**config.mk**
```make
export PLATFORM = asap7
export DESIGN_NAME = mem_stage_unit
export DESIGN_NICKNAME = d
export VERILOG_FILES = /design/src/rtl/mem_stage_unit.sv
export SDC_FILE = /design/constraint.sdc
export NUM_CORES = 2
export LEC_CHECK = 0
export BUFFER_PORTS_ARGS = -buffer_cell BUFx4_ASAP7_75t_R
export CORE_ASPECT_RATIO = 0.9
export CORE_MARGIN = 1
export CORE_UTILIZATION = 46
export CORNER = TC
export CTS_BUF_LIST = BUFx16f_ASAP7_75t_R
export DETAILED_ROUTE_END_ITERATION = 10
export PLACE_DENSITY = 0.65
export SYNTH_ARGS = -nofsm -noshare
export SYNTH_HDL_FRONTEND = slang
export SYNTH_SLANG_ARGS = --single-unit
```
**constraint.sdc**
```tcl
# times in ps, capacitances in fF
create_clock -name clk -period 647 [get_ports clk]
set_input_delay 32.35 -clock clk [delete_from_list [all_inputs] [get_ports clk]]
set_output_delay 32.35 -clock clk [all_outputs]
set_load 5 [all_outputs]
```
**src/rtl/mem_stage_unit.sv**
```systemverilog
// -----------------------------------------------------------------------------
// mem_stage_unit
//
// Purpose:
//    EX/MEM pipeline register, byte-enable generator for the memory access,
//    and a 2-read / 1-write register file with write-through bypass.
//
// Ports:
//    clk                 sole clock, rising edge
//    reset               asynchronous, active-low reset
//    ex_ir/pc4/ao/rt/sd  EX-stage values, captured every edge (no stall)
//    mem_ir/pc4/ao/rt/sd registered copies of the ex_* inputs
//    be_type             access size: 0 word, 1 halfword, 2 byte, 3-7 none
//    be                  byte enables from mem_ao[1:0] and be_type
//    rd_addr1/2          register-file read addresses
//    rd_data1/2          register-file read data (combinational)
//    wr_addr/wr_en/wr_data register-file write port
// -----------------------------------------------------------------------------
module mem_stage_unit #(
   parameter int DW   = 32,
   parameter int NREG = 32
) (
   input  logic          clk,
   input  logic          reset,
   input  logic [DW-1:0] ex_ir,
   input  logic [DW-1:0] ex_pc4,
   input  logic [DW-1:0] ex_ao,
   input  logic [DW-1:0] ex_rt,
   input  logic [DW-1:0] ex_sd,
   output logic [DW-1:0] mem_ir,
   output logic [DW-1:0] mem_pc4,
   output logic [DW-1:0] mem_ao,
   output logic [DW-1:0] mem_rt,
   output logic [DW-1:0] mem_sd,
   input  logic [2:0]    be_type,
   output logic [3:0]    be,
   input  logic [4:0]    rd_addr1,
   input  logic [4:0]    rd_addr2,
   output logic [DW-1:0] rd_data1,
   output logic [DW-1:0] rd_data2,
   input  logic [4:0]    wr_addr,
   input  logic          wr_en,
   input  logic [DW-1:0] wr_data
);

   logic [DW-1:0] mem_ir_q,  mem_ir_d;
   logic [DW-1:0] mem_pc4_q, mem_pc4_d;
   logic [DW-1:0] mem_ao_q,  mem_ao_d;
   logic [DW-1:0] mem_rt_q,  mem_rt_d;
   logic [DW-1:0] mem_sd_q,  mem_sd_d;

   // Register 0 has no storage: it is hard-wired to zero on the read side.
   logic [DW-1:0] regs_q [1:NREG-1];
   logic [DW-1:0] regs_d [1:NREG-1];

   logic bypass1;
   logic bypass2;

   // Next-state: the pipeline register loads unconditionally; bubbles are
   // simply ex_ir=0 from upstream and need no special treatment here.
   always_comb begin
      mem_ir_d  = ex_ir;
      mem_pc4_d = ex_pc4;
      mem_ao_d  = ex_ao;
      mem_rt_d  = ex_rt;
      mem_sd_d  = ex_sd;
      for (int i = 1; i < NREG; i++) begin
         regs_d[i] = regs_q[i];
         if (wr_en && (wr_addr == 5'(i))) begin
            regs_d[i] = wr_data;
         end
      end
   end

   always_ff @(posedge clk or negedge reset) begin
      if (!reset) begin
         mem_ir_q  <= '0;
         mem_pc4_q <= '0;
         mem_ao_q  <= '0;
         mem_rt_q  <= '0;
         mem_sd_q  <= '0;
         for (int i = 1; i < NREG; i++) begin
            regs_q[i] <= '0;
         end
      end else begin
         mem_ir_q  <= mem_ir_d;
         mem_pc4_q <= mem_pc4_d;
         mem_ao_q  <= mem_ao_d;
         mem_rt_q  <= mem_rt_d;
         mem_sd_q  <= mem_sd_d;
         for (int i = 1; i < NREG; i++) begin
            regs_q[i] <= regs_d[i];
         end
      end
   end

   assign mem_ir  = mem_ir_q;
   assign mem_pc4 = mem_pc4_q;
   assign mem_ao  = mem_ao_q;
   assign mem_rt  = mem_rt_q;
   assign mem_sd  = mem_sd_q;

   // Byte enables. Misaligned word/halfword accesses produce no enables.
   always_comb begin
      be = 4'b0000;
      case (be_type)
         3'd0: begin
            if (mem_ao_q[1:0] == 2'b00) begin
               be = 4'b1111;
            end
         end
         3'd1: begin
            case (mem_ao_q[1:0])
               2'b00:   be = 4'b0011;
               2'b10:   be = 4'b1100;
               default: be = 4'b0000;
            endcase
         end
         3'd2: begin
            be = 4'b0001 << mem_ao_q[1:0];
         end
         default: begin
            be = 4'b0000;
         end
      endcase
   end

   // Write-through bypass: a write in flight is visible on the read ports in
   // the same cycle, so the consumer never sees the stale register value.
   assign bypass1 = wr_en && (wr_addr != 5'd0) && (wr_addr == rd_addr1);
   assign bypass2 = wr_en && (wr_addr != 5'd0) && (wr_addr == rd_addr2);

   always_comb begin
      rd_data1 = '0;
      rd_data2 = '0;
      for (int i = 1; i < NREG; i++) begin
         if (rd_addr1 == 5'(i)) begin
            rd_data1 = regs_q[i];
         end
         if (rd_addr2 == 5'(i)) begin
            rd_data2 = regs_q[i];
         end
      end
      if (bypass1) begin
         rd_data1 = wr_data;
      end
      if (bypass2) begin
         rd_data2 = wr_data;
      end
   end

endmodule

```
==> results by stage <==
Route:
- The antenna violation net count after detailed routing is 0.
- Summed over all nets, wire length on M3 after detailed routing comes to ~14 mm.
- Across all layers, the routed design uses roughly 76k vias.
- For this run, design rule violations remaining after detail routing come to 0.
- The detailed-routed wire length on M4 is roughly 5.0 mm.
- The average wire per cell in the routed design is 3.45 microns.
- For this block, the initial DRC count from the detailed router was 2444.
- Signal routing reaches up to M7.
- The average vias per placed instance is 8.89.
- For this block, wires on M2 add up to between 9 and 10 mm.
- The count of TritonRoute iterations in the first routing pass is 5.
- Summed over all layers, the routed wires come to approximately 30 mm.

Yosys:
- For this run, the register share of the synthesized area comes to a little under half.
- Among all flip-flop cells after synthesis, the most frequent one is DFFASRHQNx1_ASAP7_75t_R.
- The proportion of synthesized flip-flops having asynchronous set or reset is 100%.
- The post-synthesis cell count is 6048.
- For this run, the number of Yosys warnings is 1.
- The unique cell type count in the Yosys netlist is 40.
- The synthesized design contains roughly 1.2k register bits.
- The area of the mapped netlist is 912 sq um.
- The mean area per synthesized cell is about 0.15 sq um.

Floorplan:
- The starting density of the core is 46.2%.
- In this run the standard cell core region covers ~0.0020 sq mm.
- The number of placement rows is 156.
- The die covers roughly 0.0022 sq mm.
- The die span in y is ~44 microns.
- The die width is about 49 microns.
- 441 I/O pins were placed.

Hold path:
- The worst hold path startpoint is ex_sd[3].
- The worst hold-check path type is primary input to register.
- The worst-case hold path end point is mem_sd[3].
- Counting instances, the worst hold path has a depth of 5.

Timing:
- The number of pins with negative max-slew slack in the final report was 22.
- In the post-route analysis, the smallest setup slack over all paths is ~19 ps.
- Static timing analysis puts the maximum clock frequency at 1590 MHz.
- Setup repair after global routing left no endpoint under its margin.
- Headroom to the max-slew limit came out at -4.27%.
- The worst hold-check slack is 12.6 ps.
- The clock skew is 0 ps.
- The final-report setup violation count is 0.
- The final-report hold violation count is 0.
- For the final routed database, the setup TNS stands at 0 ps.
- The smallest clock period supported by the final layout is computed as approximately 630 ps.
- Of the available clock period, the critical path in the final layout requires a little over nine tenths.
- At the pin with the least slew margin, the transition time is around 330 ps.

Setup path:
- The highest net fanout along the worst path is 20.
- The element type at the critical path end is a primary output.
- The type of the setup path with the least slack is primary input to primary output.
- The nature of the critical path startpoint is a primary input.
- Across all register-to-register paths, the minimum setup slack is ~500 ps.
- The data arrival time at the worst-slack endpoint is just under 600 ps.
- The startpoint identified for the worst register-to-register timing path is regs_q[31].
- The worst register-to-register path ends at regs_q[31].
- The required time at the worst-slack endpoint is ~610 ps.
- The logic depth of the worst register-to-register path is 3.

Layout:
- The antenna diode instance count is 0.
- After filler insertion, the fill cell instance count of the layout stands at about 10k.
- In the layout the commonest cells are AO21x1_ASAP7_75t_R, DFFASRHQNx1_ASAP7_75t_R, TIEHIx1_ASAP7_75t_R.
- The final layout contains around 8.3k nets.
- Compared with the post-synthesis result, the final layout area differs by 18.6%.
- The finished layout holds 8572 standard cells, fillers aside.
- The core occupancy in the finished layout is between 50% and 60%.
- In the final layout, the share of cells above drive strength 1 is between 30 and 40%.
- After routing the design area is approximately 0.0011 sq mm.
- The most common cell after layout, fill and taps aside is AO21x1_ASAP7_75t_R.

Placed design:
- Routability-driven placement finished with a final weighted congestion of between 0.6 and 0.7.
- During placement, the flow inserted port buffers numbering between 400 and 500.
- In this run the cell area measured after placement is approximately 990 sq um.
- The total placed cells including tap cells is approximately 7.6k.
- The half-perimeter wire length after detailed placement is between 15 and 20 mm.
- At the placement stage, the worst setup path has a slack of approximately 44 ps.

Global route:
- Entering global routing, the biggest net connects roughly 130 pins.
- The first global-routing pass estimated 41.8 mm of wire.
- Global routing used between 10% and 20% of the available tracks.
- The number of global-route vias before repair came to 65.5k.
- The total overflow reported by the global router is 0.

CTS:
- The number of buffers inserted to repair setup after CTS is 0.
- The number of sinks handled by clock tree synthesis is approximately 1.2k.
- CTS placed an instance of BUFx16f_ASAP7_75t_R at the clock tree root.
- The worst-skew pair later-pin latency is between 90 and 100 ps.
- In this run the deepest clock path goes through 3 buffers.
- After clock tree synthesis, the clock-pin slew on the worst setup and hold paths is 17 ps.
- In this run the number of H-tree levels came out at 3.
- The number of buffers inserted during clock tree synthesis is 68.
- TritonCTS built the clock tree.

Outcome:
- The final reports fail on max-slew violations.
- The run finished, with violations left.

Flow run:
- The tool flagged a number of max-cap violations equal to 0.

Power and ir drop:
- For this design the ratio of total power to cell area is 5680 mW/mm^2.
- VDD sags by at most around 0.0030 V.
- Summed over all cells, the static leakage comes to 780 nW.
- After layout, the design draws a total of roughly 6 mW.
==> where the power goes <==
part	leakage, nW	total, mW	internal (mW)	switching [mW]
registers	212	2.98	2.50	0.472
logic	527	1.58	0.863	0.715
clock network	40.2	1.59	0.784	0.806
==> synthesized netlist by cell type, types with 16 or more instances <==
library cell	instances	area, sq um
AO21x1_ASAP7_75t_R	1234	108
DFFASRHQNx1_ASAP7_75t_R	1152	437
NOR2x1_ASAP7_75t_R	1044	91.3
BUFx2_ASAP7_75t_R	595	43.4
OA21x2_ASAP7_75t_R	328	33.5
OA22x2_ASAP7_75t_R	212	30.9
INVx1_ASAP7_75t_R	188	8.22
OA211x2_ASAP7_75t_R	184	21.5
AND3x1_ASAP7_75t_R	144	12.6
OA222x2_ASAP7_75t_R	135	23.6
AO221x1_ASAP7_75t_R	134	19.5
AO32x1_ASAP7_75t_R	120	14.0
AND2x2_ASAP7_75t_R	82	7.17
NAND2x1_ASAP7_75t_R	74	6.47
OR4x1_ASAP7_75t_R	70	7.14
OR3x1_ASAP7_75t_R	62	5.42
OA221x2_ASAP7_75t_R	35	8.16
AOI21x1_ASAP7_75t_R	28	3.27
AND4x1_ASAP7_75t_R	27	2.76
AO22x1_ASAP7_75t_R	25	3.28
AND5x1_ASAP7_75t_R	23	2.68
AO211x2_ASAP7_75t_R	22	5.13
OAI22x1_ASAP7_75t_R	20	2.92
OAI21x1_ASAP7_75t_R	19	2.22
OR2x2_ASAP7_75t_R	16	1.40
==> cell type report <==
type | count | area [sq um] | share of cell area, %
Clock inverter | 51 | 4.30 | 0.397
Tie cell | 1152 | 50.4 | 4.66
Timing Repair Buffer | 1480 | 128 | 11.8
Sequential cell | 1152 | 437 | 40.3
Tap cell | 391 | 11.4 | 1.05
Clock buffer | 71 | 22.8 | 2.10
Multi-Input combinational cell | 4086 | 421 | 38.9
Inverter | 189 | 8.28 | 0.765
==> worst max-delay path: stages <==
cell,delay (ps)
BUFx4_ASAP7_75t_R,35
INVx1_ASAP7_75t_R,23
BUFx3_ASAP7_75t_R,28
OR5x1_ASAP7_75t_R,101
NAND2x1_ASAP7_75t_R,85
AO211x2_ASAP7_75t_R,48
AND4x1_ASAP7_75t_R,32
OA21x2_ASAP7_75t_R,24
OA21x2_ASAP7_75t_R,22
AND3x1_ASAP7_75t_R,29
OAI21x1_ASAP7_75t_R,16
AO21x1_ASAP7_75t_R,30
OA211x2_ASAP7_75t_R,40
BUFx4_ASAP7_75t_R,35
==> per-layer routing <==
metal,vias to the layer above,global-route usage (%)
M5,24,3.03
M3,7817,31.3
M7,-,0.0331
M1,24900,-
M6,4,0
M4,897,5.74
M2,42600,37.7
==> registers in the layout (all words and copies together), names as in the netlist <==
register,cells
mem_sd,32
mem_pc4,32
mem_rt,32
mem_ao,32
regs_q,992
mem_ir,32
==> cells by family (layout without fill, tap and decap cells) <==
logic type	Yosys count	count (layout)	synth area share, %
flops	1152	1152	47.9
other cells	1	1152	0.00479
xor+xnor	12	12	0.211
buf+inv	809	1791	6.00
simple gates	1551	1551	15.1
compound gates	2523	2523	30.8
==> how the worst max path moves through the flow <==
| stage | from | end | slack (ps) | cells past startpoint |
|---|---|---|---|---|
| final | rd_addr1[1] | rd_data1[25] | 19 | 14 |
| after detailed placement | rd_addr1[1] | rd_data1[25] | 44 | 14 |
| after global routing | rd_addr1[1] | rd_data1[25] | 24 | 14 |
| after floorplan | rd_addr2[3] | rd_data2[2] | 204 | 13 |
| after global placement | rd_addr1[1] | rd_data1[25] | 46 | 14 |
| after CTS | rd_addr1[1] | rd_data1[25] | 42 | 14 |
==> what timing repair did <==
action,CTS,global route
hold endpoints to repair,1007,0
endpoints found under the setup margin,0,0
hold buffers,852,0
Power figures use the tool's default switching activity.
